This run uses the ASAP7 PDK with modified .lib files. The gates' delay, capacitance and power values were changed, so the results differ from those of the original ASAP7. The other PDK files (.lef, .gds, wire RC) are unchanged.

`config.mk`:
```
export PLATFORM = asap7
export DESIGN_NAME = jtoutrun_subreq
export DESIGN_NICKNAME = d
export VERILOG_FILES = /design/src/rtl/jtoutrun_pkg.sv /design/src/rtl/jtoutrun_subreq.sv
export SDC_FILE = /design/constraint.sdc
export NUM_CORES = 1
export LEC_CHECK = 0
export BUFFER_PORTS_ARGS = -buffer_cell BUFx2_ASAP7_75t_R
export CORE_MARGIN = 0.75
export CORE_UTILIZATION = 51
export CORNER = TC
export DETAILED_ROUTE_END_ITERATION = 10
export GPL_TIMING_DRIVEN = 0
export PLACE_DENSITY = 0.75
export REMOVE_ABC_BUFFERS = 1
export SYNTH_ARGS = -nofsm -noshare
export SYNTH_HDL_FRONTEND = slang
export SYNTH_SLANG_ARGS = --single-unit
export TC_NLDM_LIB_FILES = /design/modified/asap7sc7p5t_AO_RVT_TT_nldm_211120.lib /design/modified/asap7sc7p5t_INVBUF_RVT_TT_nldm_220122.lib /design/modified/asap7sc7p5t_OA_RVT_TT_nldm_211120.lib /design/modified/asap7sc7p5t_SIMPLE_RVT_TT_nldm_211120.lib /design/modified/asap7sc7p5t_SEQ_RVT_TT_nldm_220123.lib
```
`constraint.sdc`:
```
# times in ps, capacitances in fF
create_clock -name clk -period 490 [get_ports clk]
set_input_delay 98 -clock clk [delete_from_list [all_inputs] [get_ports clk]]
set_output_delay 98 -clock clk [all_outputs]
set_load 3 [all_outputs]
```
`src/rtl/jtoutrun_pkg.sv`:
```
// Shared definitions for the OutRun main-to-sub bus requester.
// State encoding and the open-bus read value.
package jtoutrun_pkg;

  typedef enum logic [2:0] {
    ST_IDLE    = 3'd0,
    ST_REQ     = 3'd1,
    ST_SETTLE  = 3'd2,
    ST_DONE    = 3'd3,
    ST_LINGER  = 3'd4,
    ST_RELEASE = 3'd5
  } state_t;

  localparam logic [15:0] OPEN_BUS = 16'hffff;

endpackage

```
`src/rtl/jtoutrun_subreq.sv`:
```
// Main-CPU-side requester for the sub CPU bus: asks for the bus, waits for it to
// settle, performs one access, then keeps the bus briefly before handing it back.
module jtoutrun_subreq
  import jtoutrun_pkg::*;
#(
  parameter int SETTLE = 2,
  parameter int TOUT   = 1023,
  parameter int HOLD   = 8,
  parameter int CW     = 10
) (
  input  logic        clk,
  input  logic        rst_n,
  input  logic        main_cs,
  input  logic        main_rnw,
  input  logic        sub_ok,
  input  logic [15:0] sub_din,
  output logic        sub_br,
  output logic        main_ok,
  output logic [15:0] main_dout,
  output logic        tout_err,
  output logic        busy
);

  localparam int HOLD_M1 = (HOLD > 0) ? HOLD - 1 : 0;
  localparam logic [CW-1:0] TOUT_C   = CW'(TOUT);
  localparam logic [CW-1:0] SETTLE_C = CW'(SETTLE);
  localparam logic [CW-1:0] HOLD_C   = CW'(HOLD_M1);

  state_t        state, state_nx;
  logic [CW-1:0] cnt, cnt_nx, cnt_inc;
  logic          sub_br_nx, main_ok_nx, tout_err_nx, busy_nx;
  logic [15:0]   main_dout_nx;
  logic          rnw, rnw_nx;
  logic          tflag, tflag_nx;   // current access ended by timeout

  assign cnt_inc = (cnt == {CW{1'b1}}) ? cnt : cnt + 1'b1;

  always_comb begin
    state_nx     = state;
    cnt_nx       = cnt_inc;
    sub_br_nx    = sub_br;
    main_ok_nx   = main_ok;
    main_dout_nx = main_dout;
    tout_err_nx  = tout_err;
    rnw_nx       = rnw;
    tflag_nx     = tflag;
    case (state)
      ST_IDLE: begin
        cnt_nx = '0;
        if (main_cs && !main_ok) begin
          state_nx  = ST_REQ;
          sub_br_nx = 1'b1;
          rnw_nx    = main_rnw;
          tflag_nx  = 1'b0;
        end
      end
      ST_REQ: begin
        if (!main_cs) begin
          state_nx  = ST_RELEASE;
          sub_br_nx = 1'b0;
          cnt_nx    = '0;
        end else if (sub_ok) begin
          state_nx = ST_SETTLE;
          cnt_nx   = '0;
        end else if (cnt == TOUT_C) begin
          state_nx     = ST_DONE;
          cnt_nx       = '0;
          tout_err_nx  = 1'b1;
          tflag_nx     = 1'b1;
          main_dout_nx = OPEN_BUS;
          main_ok_nx   = 1'b1;
        end
      end
      ST_SETTLE: begin
        // abort takes priority over a completing count
        if (!main_cs) begin
          state_nx  = ST_RELEASE;
          sub_br_nx = 1'b0;
          cnt_nx    = '0;
        end else if (!sub_ok) begin
          cnt_nx = '0;
        end else if (cnt == SETTLE_C) begin
          state_nx   = ST_DONE;
          cnt_nx     = '0;
          main_ok_nx = 1'b1;
          if (rnw) main_dout_nx = sub_din;
        end
      end
      ST_DONE: begin
        cnt_nx = '0;
        if (!main_cs) begin
          main_ok_nx = 1'b0;
          if (HOLD == 0 || tflag) begin
            state_nx  = ST_RELEASE;
            sub_br_nx = 1'b0;
          end else begin
            state_nx = ST_LINGER;
          end
        end
      end
      ST_LINGER: begin
        // a new access reuses the granted bus but still re-checks settling
        if (main_cs && !main_ok) begin
          state_nx = ST_SETTLE;
          cnt_nx   = '0;
          rnw_nx   = main_rnw;
        end else if (cnt == HOLD_C) begin
          state_nx  = ST_RELEASE;
          sub_br_nx = 1'b0;
          cnt_nx    = '0;
        end
      end
      ST_RELEASE: begin
        cnt_nx    = '0;
        sub_br_nx = 1'b0;
        if (!sub_ok) state_nx = ST_IDLE;
      end
      default: begin
        state_nx   = ST_IDLE;
        cnt_nx     = '0;
        sub_br_nx  = 1'b0;
        main_ok_nx = 1'b0;
      end
    endcase
    busy_nx = (state_nx != ST_IDLE);
  end

  always_ff @(posedge clk or negedge rst_n) begin
    if (!rst_n) begin
      state     <= ST_IDLE;
      cnt       <= '0;
      sub_br    <= 1'b0;
      main_ok   <= 1'b0;
      main_dout <= OPEN_BUS;
      tout_err  <= 1'b0;
      busy      <= 1'b0;
      rnw       <= 1'b1;
      tflag     <= 1'b0;
    end else begin
      state     <= state_nx;
      cnt       <= cnt_nx;
      sub_br    <= sub_br_nx;
      main_ok   <= main_ok_nx;
      main_dout <= main_dout_nx;
      tout_err  <= tout_err_nx;
      busy      <= busy_nx;
      rnw       <= rnw_nx;
      tflag     <= tflag_nx;
    end
  end

endmodule

```
`asap7_excerpts/config.mk`:
```
# Some lines of asap7/config.mk
# The design's config.mk overrides what is set with ?=.
export DONT_USE_CELLS          = *x1p*_ASAP7* *xp*_ASAP7*
export DONT_USE_CELLS          += SDF* ICG*
export IO_PLACER_H             ?= M4
export IO_PLACER_V             ?= M5
export PLACE_DENSITY ?= 0.60
export MIN_ROUTING_LAYER       ?= M2
export MIN_CLK_ROUTING_LAYER   ?= M4
export MAX_ROUTING_LAYER       ?= M7
```
`asap7_excerpts/tech.lef`:
```
# Some lines of asap7/lef/asap7_tech_1x_201209.lef
LAYER M1
  TYPE ROUTING ;
  DIRECTION VERTICAL ;
  PITCH 0.036 ;
  WIDTH 0.018 ;
END M1
LAYER M2
  TYPE ROUTING ;
  DIRECTION HORIZONTAL ;
  WIDTH 0.018 ;
  PITCH 0.045 0.036 ;
END M2
LAYER M3
  TYPE ROUTING ;
  DIRECTION VERTICAL ;
  PITCH 0.036 ;
  WIDTH 0.018 ;
END M3
LAYER M4
  TYPE ROUTING ;
  DIRECTION HORIZONTAL ;
  PITCH 0.048 ;
  WIDTH 0.024 ;
END M4
LAYER M5
  TYPE ROUTING ;
  DIRECTION VERTICAL ;
  PITCH 0.048 ;
  WIDTH 0.024 ;
END M5
LAYER M6
  TYPE ROUTING ;
  DIRECTION HORIZONTAL ;
  PITCH 0.064 ;
  WIDTH 0.032 ;
END M6
LAYER M7
  TYPE ROUTING ;
  DIRECTION VERTICAL ;
  PITCH 0.064 ;
  WIDTH 0.032 ;
  TYPE ROUTING ;
  DIRECTION VERTICAL ;
END M7
# Some lines of asap7/lef/asap7sc7p5t_28_R_1x_220121a.lef
SITE asap7sc7p5t
  CLASS CORE ;
  SIZE 0.054 BY 0.270 ;
END asap7sc7p5t
```
`asap7_excerpts/setRC.tcl`:
```
# Some lines of asap7/setRC.tcl
# Resistance in kohm and capacitance in fF, per um of wire. Final timing uses extracted values instead.
set_layer_rc -layer M2 -resistance 4.62311E-02 -capacitance 1.84542E-01
set_layer_rc -layer M3 -resistance 3.63251E-02 -capacitance 1.53955E-01
set_layer_rc -layer M4 -resistance 2.03083E-02 -capacitance 1.89434E-01
set_layer_rc -layer M5 -resistance 1.93005E-02 -capacitance 1.71593E-01
set_layer_rc -layer M6 -resistance 1.18619E-02 -capacitance 1.76146E-01
set_layer_rc -layer M7 -resistance 1.25311E-02 -capacitance 1.47030E-01
set_wire_rc -signal -resistance 3.23151E-02 -capacitance 1.73323E-01
set_wire_rc -clock -resistance 5.13971E-02 -capacitance 1.44549E-01
```
`asap7_excerpts/modified/cells.lib`:
```
/* Modified .lib (not the original ASAP7 values) */
/* An excerpt, not the whole library; the values are the modified ones that the flow read. Cells:
   for some kinds of gate, the type with the most instances after synthesis of the first run. It
   also covers part of the worst setup path after synthesis of the first run. Some of that path's
   arcs have their delay table, with only the index points near the path's slews and loads. Further
   tables are examples, with their first few index points only. Units and nominal conditions, the
   same in each file, are given once. Other cells, attributes and tables are omitted. */
/* /design/modified/asap7sc7p5t_AO_RVT_TT_nldm_211120.lib (modified) */
library (asap7sc7p5t_AO_RVT_TT_nldm_211120) {
  delay_model : table_lookup;
  capacitive_load_unit (1,ff);
  leakage_power_unit : "1pW";
  time_unit : "1ps";
  voltage_unit : "1V";
  nom_voltage : 0.7;
  lu_table_template (delay_template_7x7_x1) {
    variable_1 : input_net_transition;
    variable_2 : total_output_net_capacitance;
  }
  power_lut_template (power_template_7x7_x1) {
    variable_1 : input_transition_time;
    variable_2 : total_output_net_capacitance;
  }
  cell (AOI21x1_ASAP7_75t_R) {
    area : 0.11664;
    leakage_power () {
      value : 159.968;
    }
    pin (Y) {
      direction : output;
      function : "(!A1 * !B) + (!A2 * !B)";
      timing () {
        related_pin : "A2";
        timing_sense : negative_unate;
        timing_type : combinational;
        cell_rise (delay_template_7x7_x1) {
          index_1 ("10, 20, 40, 80");
          index_2 ("0.36, 0.72, 1.44");
          values ( \
            "11.0214, 12.5547, 15.6478", \
            "13.4666, 15.2456, 18.5433", \
            "16.9282, 19.0905, 23.0646", \
            "21.6481, 24.54, 29.5016" \
          );
        }
      }
      internal_power () {
        related_pin : "B";
        when : "(!A1 * !A2)";
        rise_power (power_template_7x7_x1) {
          index_1 ("5, 10");
          index_2 ("0.36, 0.72");
          values ( \
            "0.149658, 0.151986", \
            "0.146268, 0.149164" \
          );
        }
      }
    }
    pin (A1) {
      direction : input;
      capacitance : 1.06802;
    }
    pin (A2) {
      direction : input;
      capacitance : 0.924757;
    }
    pin (B) {
      direction : input;
      capacitance : 1.089;
    }
  }
}
/* /design/modified/asap7sc7p5t_INVBUF_RVT_TT_nldm_220122.lib (modified) */
library (asap7sc7p5t_INVBUF_RVT_TT_nldm_211120) {
  lu_table_template (delay_template_7x7_x1) {
    variable_1 : input_net_transition;
    variable_2 : total_output_net_capacitance;
  }
  power_lut_template (power_template_7x7_x1) {
    variable_1 : input_transition_time;
    variable_2 : total_output_net_capacitance;
  }
  cell (BUFx2_ASAP7_75t_R) {
    area : 0.0729;
    leakage_power () {
      value : 165.075;
    }
    pin (Y) {
      direction : output;
      function : "A";
    }
    pin (A) {
      direction : input;
      capacitance : 0.582364;
    }
  }
  cell (BUFx6f_ASAP7_75t_R) {
    area : 0.1458;
    pin (Y) {
      direction : output;
      function : "A";
      timing () {
        related_pin : "A";
        timing_sense : positive_unate;
        timing_type : combinational;
        cell_rise (delay_template_7x7_x1) {
          index_1 ("10, 20");
          index_2 ("5.76, 11.52");
          values ( \
            "24.299, 29.7925", \
            "28.5505, 34.0213" \
          );
        }
      }
    }
    pin (A) {
      direction : input;
      capacitance : 1.31113;
    }
  }
  cell (INVx1_ASAP7_75t_R) {
    area : 0.04374;
    leakage_power () {
      value : 94.1322;
    }
    pin (Y) {
      direction : output;
      function : "!A";
      timing () {
        related_pin : "A";
        timing_sense : negative_unate;
        timing_type : combinational;
        cell_rise (delay_template_7x7_x1) {
          index_1 ("5, 10, 20");
          index_2 ("0.72, 1.44, 2.88");
          values ( \
            "10.1535, 14.4666, 22.896", \
            "12.7881, 17.0754, 25.45", \
            "17.042, 22.4448, 31.112" \
          );
        }
      }
      internal_power () {
        related_pin : "A";
        rise_power (power_template_7x7_x1) {
          index_1 ("5, 10, 20");
          index_2 ("0.72, 1.44");
          values ( \
            "0.0875347, 0.089825", \
            "0.0836906, 0.0858514", \
            "0.0823428, 0.0837086" \
          );
        }
      }
    }
    pin (A) {
      direction : input;
      capacitance : 0.495942;
    }
  }
}
/* /design/modified/asap7sc7p5t_OA_RVT_TT_nldm_211120.lib (modified) */
library (asap7sc7p5t_OA_RVT_TT_nldm_211120) {
  lu_table_template (delay_template_7x7_x1) {
    variable_1 : input_net_transition;
    variable_2 : total_output_net_capacitance;
  }
  cell (OA21x2_ASAP7_75t_R) {
    area : 0.10206;
    leakage_power () {
      value : 208.052;
    }
    pin (Y) {
      direction : output;
      function : "(A1 * B) + (A2 * B)";
      timing () {
        related_pin : "A2";
        timing_sense : positive_unate;
        timing_type : combinational;
        cell_rise (delay_template_7x7_x1) {
          index_1 ("20, 40");
          index_2 ("1.44, 2.88, 5.76");
          values ( \
            "28.3421, 32.5315, 39.7113", \
            "34.4174, 38.6642, 45.8973" \
          );
        }
      }
    }
    pin (A1) {
      direction : input;
      capacitance : 0.454841;
    }
    pin (A2) {
      direction : input;
      capacitance : 0.479611;
    }
    pin (B) {
      direction : input;
      capacitance : 0.469576;
    }
  }
}
/* /design/modified/asap7sc7p5t_SIMPLE_RVT_TT_nldm_211120.lib (modified) */
library (asap7sc7p5t_SIMPLE_RVT_TT_nldm_211120) {
  lu_table_template (delay_template_7x7_x1) {
    variable_1 : input_net_transition;
    variable_2 : total_output_net_capacitance;
  }
  cell (AND4x1_ASAP7_75t_R) {
    area : 0.10206;
    leakage_power () {
      value : 181.492;
    }
    pin (Y) {
      direction : output;
      function : "(A * B * C * D)";
      timing () {
        related_pin : "B";
        timing_sense : positive_unate;
        timing_type : combinational;
        cell_rise (delay_template_7x7_x1) {
          index_1 ("80, 160");
          index_2 ("0.72, 1.44");
          values ( \
            "71.8905, 79.2308", \
            "87.4867, 95.1099" \
          );
        }
      }
    }
    pin (A) {
      direction : input;
      capacitance : 0.487588;
    }
    pin (B) {
      direction : input;
      capacitance : 0.453067;
    }
    pin (C) {
      direction : input;
      capacitance : 0.450429;
    }
    pin (D) {
      direction : input;
      capacitance : 0.465579;
    }
  }
  cell (NAND2x1_ASAP7_75t_R) {
    area : 0.08748;
    leakage_power () {
      value : 153.276;
    }
    pin (Y) {
      direction : output;
      function : "(!A) + (!B)";
    }
    pin (A) {
      direction : input;
      capacitance : 0.980281;
    }
    pin (B) {
      direction : input;
      capacitance : 0.980428;
    }
  }
  cell (NAND2x2_ASAP7_75t_R) {
    area : 0.1458;
    pin (Y) {
      direction : output;
      function : "(!A) + (!B)";
      timing () {
        related_pin : "A";
        timing_sense : negative_unate;
        timing_type : combinational;
        cell_fall (delay_template_7x7_x1) {
          index_1 ("10, 20, 40");
          index_2 ("5.76, 11.52, 23.04");
          values ( \
            "16.7382, 25.9389, 44.3124", \
            "19.4554, 28.6787, 47.041", \
            "23.8254, 33.9863, 52.4918" \
          );
        }
      }
    }
    pin (A) {
      direction : input;
      capacitance : 1.90283;
    }
    pin (B) {
      direction : input;
      capacitance : 2.01912;
    }
  }
  cell (NOR2x1_ASAP7_75t_R) {
    area : 0.08748;
    leakage_power () {
      value : 86.1659;
    }
    pin (Y) {
      direction : output;
      function : "(!A * !B)";
      timing () {
        related_pin : "A";
        timing_sense : negative_unate;
        timing_type : combinational;
        cell_rise (delay_template_7x7_x1) {
          index_1 ("5, 10, 20");
          index_2 ("0.72, 1.44");
          values ( \
            "11.6802, 15.211", \
            "13.5724, 17.1312", \
            "16.5768, 20.5368" \
          );
        }
      }
    }
    pin (A) {
      direction : input;
      capacitance : 0.89121;
    }
    pin (B) {
      direction : input;
      capacitance : 0.90529;
    }
  }
  cell (OR3x1_ASAP7_75t_R) {
    area : 0.08748;
    leakage_power () {
      value : 157.071;
    }
    pin (Y) {
      direction : output;
      function : "(A) + (B) + (C)";
      timing () {
        related_pin : "A";
        timing_sense : positive_unate;
        timing_type : combinational;
        cell_rise (delay_template_7x7_x1) {
          index_1 ("5, 10");
          index_2 ("0.72, 1.44");
          values ( \
            "18.3605, 22.5837", \
            "20.673, 24.8882" \
          );
        }
      }
    }
    pin (A) {
      direction : input;
      capacitance : 0.632915;
    }
    pin (B) {
      direction : input;
      capacitance : 0.591776;
    }
    pin (C) {
      direction : input;
      capacitance : 0.592082;
    }
  }
  cell (TIEHIx1_ASAP7_75t_R) {
    area : 0.04374;
    leakage_power () {
      value : 1.70982;
    }
    pin (H) {
      direction : output;
      function : "1";
    }
  }
  cell (XNOR2x2_ASAP7_75t_R) {
    area : 0.16038;
    leakage_power () {
      value : 442.324;
    }
    pin (Y) {
      direction : output;
      function : "(A * B) + (!A * !B)";
      timing () {
        related_pin : "A";
        timing_sense : positive_unate;
        timing_type : combinational;
        when : "B";
        cell_rise (delay_template_7x7_x1) {
          index_1 ("5, 10, 20");
          index_2 ("1.44, 2.88");
          values ( \
            "28.6004, 33.4272", \
            "30.1084, 34.9345", \
            "33.0446, 37.8547" \
          );
        }
      }
    }
    pin (A) {
      direction : input;
      capacitance : 0.739218;
    }
    pin (B) {
      direction : input;
      capacitance : 0.714664;
    }
  }
}
/* /design/modified/asap7sc7p5t_SEQ_RVT_TT_nldm_220123.lib (modified) */
library (asap7sc7p5t_SEQ_RVT_TT_nldm_220123) {
  lu_table_template (delay_template_7x7) {
    variable_1 : input_net_transition;
    variable_2 : total_output_net_capacitance;
  }
  power_lut_template (passive_power_template_7x1) {
    variable_1 : input_transition_time;
  }
  cell (DFFASRHQNx1_ASAP7_75t_R) {
    area : 0.37908;
    leakage_power () {
      value : 302.983;
    }
    pin (QN) {
      direction : output;
      function : "IQN";
      timing () {
        related_pin : "CLK";
        timing_sense : non_unate;
        timing_type : rising_edge;
        cell_rise (delay_template_7x7) {
          index_1 ("5, 10, 20");
          index_2 ("1.44, 2.88, 5.76, 11.52");
          values ( \
            "105.039, 120.903, 147.142, 192.3", \
            "108.244, 124.119, 150.359, 195.518", \
            "114.517, 130.375, 156.606, 201.803" \
          );
        }
      }
    }
    pin (CLK) {
      direction : input;
      capacitance : 0.481415;
      internal_power () {
        when : "(!D * !RESETN * !SETN * !QN)";
        rise_power (passive_power_template_7x1) {
          index_1 ("5, 10");
          values ( \
            "0.165549, 0.163747" \
          );
        }
      }
    }
    pin (D) {
      direction : input;
      capacitance : 0.584146;
    }
    pin (RESETN) {
      direction : input;
      capacitance : 0.769382;
    }
    pin (SETN) {
      direction : input;
      capacitance : 1.12263;
    }
    ff (IQN,IQNN) {
      clear : "!SETN";
      clocked_on : "CLK";
      next_state : "!D";
      preset : "!RESETN";
    }
  }
}
```
The following results are with the modified .lib, not the original.
**After elaboration in Yosys (flattened, before gate mapping)**

Index checks and enable logic that the tools add are counted.

- Register bits after elaboration: 35
- Bits of input ports: 21
- Output and inout bits: 20
- Word-level logic and storage cells: 95

- $add $sub $neg: 1
- Equal/unequal tests: 21
- Muxes and demuxes: 47
- Bitwise logic cells: 2
- Reductions and logical operators: 15

Operators by type and width:

| operator | count |
|---|---|
| $mux W16 | 7 |
| $mux W10 | 9 |
| $mux W3 | 11 |
| $pmux W16 S2 | 1 |
| $pmux W10 S3 | 1 |
| $ne A2 B2 Y1 const B | 13 |
| $pmux W3 S6 | 1 |
| $reduce_and A8 Y1 | 2 |
| $mux W1 | 14 |
| $add A10 B1 Y10 const B | 1 |
| $eq A10 B10 Y1 const B | 1 |
| $eq A10 B2 Y1 const B | 1 |
| $eq A10 B3 Y1 const B | 1 |
| $pmux W1 S4 | 2 |
| $eq A3 B2 Y1 const B | 2 |
| $eq A3 B3 Y1 const B | 2 |
| $reduce_and A6 Y1 | 1 |
| $reduce_and A5 Y1 | 1 |
| $reduce_and A4 Y1 | 1 |
| $reduce_bool A2 Y1 | 2 |
| $reduce_or A2 Y1 | 2 |
| $eq A3 B1 Y1 const B | 1 |
| $logic_not A3 Y1 | 1 |
| $reduce_bool A3 Y1 | 1 |
| other kinds (6) | 7 |

**Longest topological paths before layout**

Gate-level depths: netlist of the first run.

- Word-level depth: 6
- Gate-level depth with buffers: 7
- Mapped depth without buffers: 5

**Worst setup path before layout of the first run**

Ideal clock, no wire load.

- Path kind: register to register
- Start point: register cnt[8]
- End point: register main_dout[10]
- Library setup time: 53.2 ps
- Arrival: 431.3 ps
- Required time: 436.8 ps
- Setup slack: 5.5 ps
- Stages on the path, launching flop included: 8
- Path buffers: 2
- Period minus slack after synthesis: 484.5 ps
- Path through: DFFASRHQNx1 AND4x1 AND5x2 OA21x2 BUFx6f NAND2x2 BUFx3 AOI21x1

- Longest elaborated chain between the ends: 3
- Elaborated cells on any way between the ends: 5
- Classes of those cells: eq/ne (4); reduce/logical (1)

RTL lines:

| what | RTL line | RTL |
|---|---|---|
| start, declared | jtoutrun_subreq.sv:30 | `logic [CW-1:0] cnt, cnt_nx, cnt_inc;` |
| start signal, assigned | jtoutrun_subreq.sv:141 | `cnt <= cnt_nx;` |
| $eq A10 B2 Y1 or $eq A10 B10 Y1 (tied branches) | jtoutrun_subreq.sv:82, jtoutrun_subreq.sv:65 |  |
| $ne A2 B2 Y1 (no line) | - |  |
| $reduce_and A8 Y1 (no line) * | - |  |
| end signal, assigned | jtoutrun_subreq.sv:144 | `main_dout <= main_dout_nx;` |
| end, declared | jtoutrun_subreq.sv:19 | `output logic [15:0] main_dout,` |

Every way passes the cells marked *; elsewhere a longest branch is shown, timed or not.
A chain may end at the register's enable or synchronous reset.

**Worst setup path in the final report of the first run**

- Start point: register cnt[5]
- End point: register main_dout[2]

The elaborated chain is that of the path after synthesis.

**The excerpt's cells in the synthesized netlist of the first run**

Instances and area:

| library cell | count | area of all instances (um^2) |
|---|---|---|
| INVx1 | 46 | 2.012 |
| DFFASRHQNx1 | 35 | 13.268 |
| AOI21x1 | 16 | 1.866 |
| AND4x1 | 12 | 1.225 |
| NAND2x1 | 10 | 0.875 |
| OR3x1 | 8 | 0.700 |
| OA21x2 | 7 | 0.714 |
| BUFx2 | 7 | 0.510 |
| NOR2x1 | 5 | 0.437 |
| XNOR2x2 | 3 | 0.481 |
| BUFx6f | 1 | 0.146 |
| NAND2x2 | 1 | 0.146 |
| TIEHIx1 | 1 | 0.044 |
| other types (22) | 64 | 7.377 |
| all cells | 216 | 29.802 |

**Cell delays on the worst setup path before layout of the first run**

Ideal clock, no wire load.

- Path kind: register to register
- Launch clock arrival: 0.0 ps

Arc by arc:

| library cell | timing arc | edge in and out | input transition (ps) | output load (fF) | cell delay (ps) |
|---|---|---|---|---|---|
| DFFASRHQNx1 | CLK->QN | rise->rise | 0.0 | 4.36 | 131.2 |
| AND4x1 | B->Y | rise->rise | 96.1 | 1.23 | 80.3 |
| AND5x2 | D->Y | rise->rise | 35.4 | 1.42 | 78.1 |
| OA21x2 | A2->Y | rise->rise | 31.1 | 1.31 | 31.3 |
| BUFx6f | A->Y | rise->rise | 13.6 | 7.61 | 27.6 |
| NAND2x2 | A->Y | rise->fall | 20.0 | 6.23 | 20.2 |
| BUFx3 | A->Y | fall->fall | 30.6 | 9.24 | 45.6 |
| AOI21x1 | A2->Y | fall->rise | 32.7 | 0.58 | 16.9 |

- Arrival: 431.3 ps
- Required time: 436.8 ps
- Setup slack: 5.5 ps

The following results are with the modified .lib, not the original.
==> run_results.csv, run 1 <==
group,metric,value,unit
clock_tree,path_clk_slew,46,ps
finish,area_growth,22.06,%
power_and_ir_drop,p_int,0.0001295,W
route,m2Wirelength,180,um
yosys,synth_area,29.80,um2
setup_path,r2r_cells,5,
sta,clock.fmax,2099,MHz
route,firstDrtPassIters,3,
power_and_ir_drop,power_frac_seq,29.7,%
yosys,synthCells,216,
setup_path,crit_family,"simple AND/OR/NAND/NOR gates",
route,vias,2221,
floorplanning,rows,28,
clock_tree,holdBufCountCts,0,
global_routing,overflow,0,
yosys,synth_comb_area_leader,"simple AND/OR/NAND/NOR gates",
setup_path,worst-r2r-setup-slack,14,ps
yosys,ys_top_cells_by_area,"DFFASRHQNx1 45%, INVx1 6.8%, AOI21x1 6.3%",
yosys,yosysSeqAreaShare,44.52,%
finish,drive_above_1_share,29.97,%
yosys,ys_types,35,
placement,gp_congestion,0.5463,
sta,setup_slack,13.67,ps
route,antenna_left,0,
placement,dp_slack,-127.4,ps
sta,min_period,476.3,ps
min_path,hp-class,"in -> reg",
floorplanning,design.die.area,83.61,um2
sta,hold_viol_final,0,
power_and_ir_drop,pwr-share-comb,53.7,%
sta,period_share,97.21,%
yosys,synth_fa_ha_area_share,0,%
route,post-route-drc-count,0,
global_routing,grt_pass1_wl,874,um
floorplanning,die_w,9.144,um
run_status,status,"completed",
global_routing,grt_pass1_vias,2071,
yosys,synth_most_common_cell,"INVx1",
setup_path,critPathCaptureType,"flip-flop",
floorplanning,start_util,51.77,%
yosys,synthTopCellsByCount,"46 x INVx1, 35 x DFFASRHQNx1, 16 x AOI21x1",
route,wl_m4,40,um
route,vias_per_cell,6.292,
yosys,synth_xor_xnor_area_share,1.614,%
yosys,synth-seq-cells,35,
power_and_ir_drop,netSwitchingFraction,49.78,%
setup_path,reg2reg_to,"main_dout[2]",
floorplanning,core,57.56,um2
sta,slew_headroom,24.05,%
power_and_ir_drop,p_leak,37.46,nW
setup_path,cp-start-kind,"flip-flop",
clock_tree,root_buffer,"BUFx2",
route,wirelength,513,um
yosys,synth_compound_area_share,19.96,%
clock_tree,h-tree-depth,2,
setup_path,timing.rr.start,"cnt[5]",
sta,slew_violations,0,
yosys,synthArstFlopShare,100.0,%
finish,nNetsFinal,318,
min_path,min_to,"rnw",
finish,n_antenna_cell,0,
clock_tree,clock_path_buffers,2,
clock_tree,cts_tree,"done",
floorplanning,ios,41,
setup_path,worstPathArrival,515,ps
sta,skew,7.121,ps
yosys,synth_top_area_cell,"DFFASRHQNx1",
power_and_ir_drop,power_density,7089,mW/mm2
yosys,synth_top_area_share,44.52,%
setup_path,required,529,ps
global_routing,track_usage,7.809,%
yosys,ys.flop_type,"DFFASRHQNx1",
setup_path,cp_cell_sequence,"OR5x1, NOR3x1, AO22x2, NAND2x2, AOI21x1",
sta,worst_pin_slew,243.0,ps
route,wl_per_cell,1.453,um
run,maxCapViolCount,0,
clock_tree,clkSinkCount,35,
power_and_ir_drop,p_clk_share,16.6,%
power_and_ir_drop,switching_power,0.0001284,W
route,wl_m3,262,um
setup_path,slowest_stage,"DFFASRHQNx1",
placement,port_buffers,40,
finish,fillCellCount,342,
route,drt_iter0_drc,53,
setup_path,cp_num_buf_inv,0,
sta,setup_viol,0,
yosys,avgSynthCellArea,0.1380,um2
yosys,yosys.area_share.simple,23.63,%
power_and_ir_drop,ir_worst_vdd,1.818,mV
floorplanning,fp.dieH,9.144,um
global_routing,grt_max_degree,36,
route,dr.max_layer_used,"M5",
setup_path,critPathKind,"reg -> reg",
placement,hpwl,359.4,um
setup_path,slowest_delay,154,ps
min_path,min_path_cells,2,
sta,hold-worst-slack,25.78,ps
min_path,hp-start,"main_rnw",
setup_path,crit_fanout,17,
clock_tree,clock_latency,71,ps
yosys,yosysWarnings,1,
clock_tree,cts_buffers,5,
## metal layers
layer	up-vias	GRT usage, %
M6	0	0
M4	40	1.726
M3	136	15.76
M5	0	4.070
M2	1185	16.61
M1	860	-
M7	-	0
## power groups by stage
stage | clock, W | sequential [W] | combinational, W
after global placement | 0 | 0.0000865 | 0.000122
after CTS | 0.0000436 | 0.0000769 | 0.000136
final | 0.0000428 | 0.0000767 | 0.000138
after global routing | 0.0000472 | 0.0000784 | 0.000146
after detailed placement | 0 | 0.0000867 | 0.000122
after floorplan | 0 | 0.0000832 | 0.0000910
## cell families (layout without fill, tap and decap cells)
kind of cell / Yosys count / after routing
AO/OA/AOI/OAI: 52 / 52
AND/OR/NAND/NOR: 69 / 69
other: 1 / 35
XOR/XNOR: 3 / 3
buffers and inverters: 56 / 103
flip-flops: 35 / 35
## cell usage in the layout, fill, tap and decap left out, types with 2 or more instances in the layout
| cell type | instances |
|---|---|
| OAI21x1 | 5 |
| NOR3x1 | 3 |
| TIEHIx1 | 35 |
| OR2x2 | 3 |
| XNOR2x2 | 3 |
| AO21x1 | 13 |
| AND4x2 | 7 |
| OR3x1 | 8 |
| DFFASRHQNx1 | 35 |
| OA21x2 | 7 |
| AND3x1 | 10 |
| OA211x2 | 2 |
| AO211x2 | 2 |
| AO32x1 | 2 |
| INVx1 | 46 |
| AOI21x1 | 16 |
| AND4x1 | 12 |
| BUFx2 | 45 |
| NOR2x1 | 5 |
| NAND2x1 | 10 |
| AND2x2 | 2 |
| BUFx3 | 10 |
| OR5x1 | 2 |
| OR4x1 | 2 |
## timing repair
action                                  4_1_cts  5_1_grt
setup buffers                                 6        4
gates resized for setup                       1        1
endpoints found under the setup margin       28       16
## how the worst max path moves through the flow
stage	slack [ps]	cells past startpoint	start	endpoint
6_report	14	5	cnt[5]	main_dout[2]
2_1_floorplan	-51	5	state[1]	main_dout[0]
4_1_cts	4	5	state[1]	main_dout[2]
5_1_grt	-0.4	5	cnt[7]	main_dout[6]
3_5_place_dp	-127	5	state[1]	main_dout[13]
3_3_place_gp	-126	5	state[1]	main_dout[10]
## through the flow
stage | instances | util [%] | instance area [um2] | power (W) | TNS (ps)
floorplan | 240 | - | 30.28 | 0.0001742 | -820.4
global placement | 336 | 60.51 | 34.83 | 0.0002080 | -2321
detailed placement | 336 | 60.51 | 34.83 | 0.0002088 | -2362
CTS | 349 | 62.41 | 35.93 | 0.0002568 | 0
global route | 353 | 63.20 | 36.38 | 0.0002717 | -0.3669
finish | 353 | 63.20 | 36.38 | 0.0002579 | 0
## area by class of cell
class	instances	area [um2]	area share, %
well taps	56	1.633	4.489
inverters	46	2.012	5.531
flip-flops and latches	35	13.27	36.47
tie cells	35	1.531	4.208
clock inverters	2	0.1895	0.5210
clock buffers	5	0.3645	1.002
repair buffers	50	3.791	10.42
multi-input cells	124	13.59	37.35
## state kept, by name, indices dropped and copies added, names as in the netlist
signal	flops
sub_br	1
main_ok	1
main_dout	16
state	3
cnt	10
rnw	1
tout_err	1
busy	1
tflag	1
## worst reg2reg max path: stages (launching register included)
cell         delay (ps)
DFFASRHQNx1         154
OR5x1                92
NOR3x1               48
AO22x2               68
NAND2x2              57
AOI21x1              27
Power figures use the tool's default switching activity.
==> run 2, diff against run 1 <==
MAX_ROUTING_LAYER = M5   (was default)
The following results are with the modified .lib, not the original.
==> run 2 against run 1 <==
Clock skew fell by 0.090 ps. Non-clock buffer count rose by 1. First-iteration DRC count fell by 38%. Combinational power barely moved. Sequential power barely moved. Critical endpoint unchanged.
==> run_results.csv, run 2 (synthesized netlist as in run 1, its figures left out) <==
group,metric,value,unit
finish,n_antenna_cell,0,
setup_path,cp-start-kind,"flip-flop",
finish,largest_register_ff_count,16,
global_routing,grt_pass1_vias,2064,
sta,clock.fmax,2112,MHz
clock_tree,cts_tree,"done",
min_path,hp-class,"in -> reg",
floorplanning,die_w,9.144,um
sta,slew_violations,0,
floorplanning,ios,41,
floorplanning,rows,28,
clock_tree,h-tree-depth,2,
sta,min_period,473.5,ps
placement,port_buffers,40,
floorplanning,design.die.area,83.61,um2
route,post-route-drc-count,0,
sta,worst_pin_slew,244.2,ps
route,wl_per_cell,1.449,um
finish,final_common_cell,"INVx1",
setup_path,critPathCaptureType,"flip-flop",
power_and_ir_drop,p_leak,37.71,nW
setup_path,critPathKind,"reg -> reg",
setup_path,startpoint,"cnt[7]",
route,antenna_left,0,
finish,mostFrequentLayoutCells,"46 x INVx1, 45 x BUFx2, 35 x DFFASRHQNx1, 35 x TIEHIx1, 16 x AOI21x1",
clock_tree,holdBufCountCts,0,
placement,dp.cells,336,
clock_tree,clock_path_buffers,2,
clock_tree,path_clk_slew,46,ps
placement,gp_congestion,0.5834,
finish,instances_no_fill,354,
route,vias,2239,
finish,nNetsFinal,319,
route,m2Wirelength,178,um
sta,slew_headroom,23.68,%
power_and_ir_drop,ir_worst_vdd,1.805,mV
finish,largest_registers,"main_dout (16), cnt (10), state (3)",
global_routing,grt_max_degree,36,
floorplanning,fp.dieH,9.144,um
setup_path,worstPathArrival,512,ps
route,vias_per_cell,6.325,
clock_tree,root_buffer,"BUFx2",
clock_tree,cts_buffers,5,
route,wl_m4,41,um
clock_tree,clock_latency,71,ps
run,maxCapViolCount,0,
floorplanning,core,57.56,um2
route,firstDrtPassIters,4,
route,wirelength,513,um
sta,period_share,96.63,%
min_path,hp-start,"main_rnw",
finish,fillCellCount,342,
route,wl_m3,260,um
sta,skew,7.031,ps
setup_path,crit_fanout,18,
sta,setup_viol,0,
finish,regMostFlops,"main_dout",
placement,hpwl,359.4,um
route,drt_iter0_drc,33,
global_routing,overflow,0,
sta,hold_viol_final,0,
finish,area_growth,22.36,%
finish,final_util,63.35,%
global_routing,track_usage,10.16,%
global_routing,grt_pass1_wl,878,um
finish,drive_above_1_share,30.20,%
clock_tree,clkSinkCount,35,
floorplanning,start_util,51.77,%
setup_path,required,529,ps
setup_path,timing.rr.start,"cnt[7]",
power_and_ir_drop,power_density,7069,mW/mm2
run_status,status,"completed",
[run 2: cell count changes in the layout (fill, tap and decap cells not counted), sizes merged]
cell,before,now
BUF,55,56
[run 2: metal layers]
metal	GRT usage, %	part of all wire, %	vias to the layer above
M2	16.56	35	1198
M1	-	-	862
M4	1.822	8.0	39
M6	-	0	0
M5	4.322	6.2	0
M7	-	0	-
M3	15.57	51	140
[run 2: cell type report]
cell class / instances / area, um2 / share of cell area, %
timing repair buffer: 51 / 3.878 / 10.64
clock inverter: 2 / 0.1895 / 0.5198
multi-input combinational: 124 / 13.59 / 37.27
clock buffer: 5 / 0.3645 / 0.9996
tie: 35 / 1.531 / 4.198
inverter: 46 / 2.012 / 5.518
sequential: 35 / 13.27 / 36.39
tap: 56 / 1.633 / 4.478
[run 2: final timing paths]
check | end | slack [ps] | cells past startpoint
max | main_dout[2] | 16 | 5
min | rnw | 26 | 2
max reg2reg | main_dout[2] | 16 | 5
min reg2reg | tout_err | 92 | 1
max in group asynchronous | main_dout[12] | 302 | 1
min in group asynchronous | cnt[4] | 29 | 1
[run 2: where the power goes]
| group | internal, W | total, W | switching [W] |
|---|---|---|---|
| logic | 0.0000544 | 0.000138 | 0.0000835 |
| registers | 0.0000624 | 0.0000767 | 0.0000142 |
| clock network | 0.0000126 | 0.0000432 | 0.0000306 |
[run 2: critical path: stages (launching register included)]
cell and delay, ps:
DFFASRHQNx1 143, AND4x1 81, AND5x2 82, OA21x2 58
NAND2x2 48, AOI21x1 25
[run 2: stage by stage]
stage | TNS, ps | area (um2) | power (W) | setup WS, ps | hold slack, ps
after floorplan | -820.4 | 30.28 | 0.0001742 | -51.27 | 48.40
after global placement | -2323 | 34.83 | 0.0002080 | -125.7 | 96.99
after detailed placement | -2364 | 34.83 | 0.0002088 | -127.4 | 97.10
after CTS | 0 | 35.93 | 0.0002568 | 4.095 | 24.62
after global routing | -0.4212 | 36.46 | 0.0002717 | -0.4212 | 20.63
final | 0 | 36.46 | 0.0002578 | 16.50 | 25.63
[run 2: timing repair]
action | in CTS | in global routing
endpoints found under the setup margin | 28 | 16
cloned | 0 | 0
endpoints found under the hold margin | 0 | 0
setup buffers | 6 | 5
gates resized for setup | 1 | 1
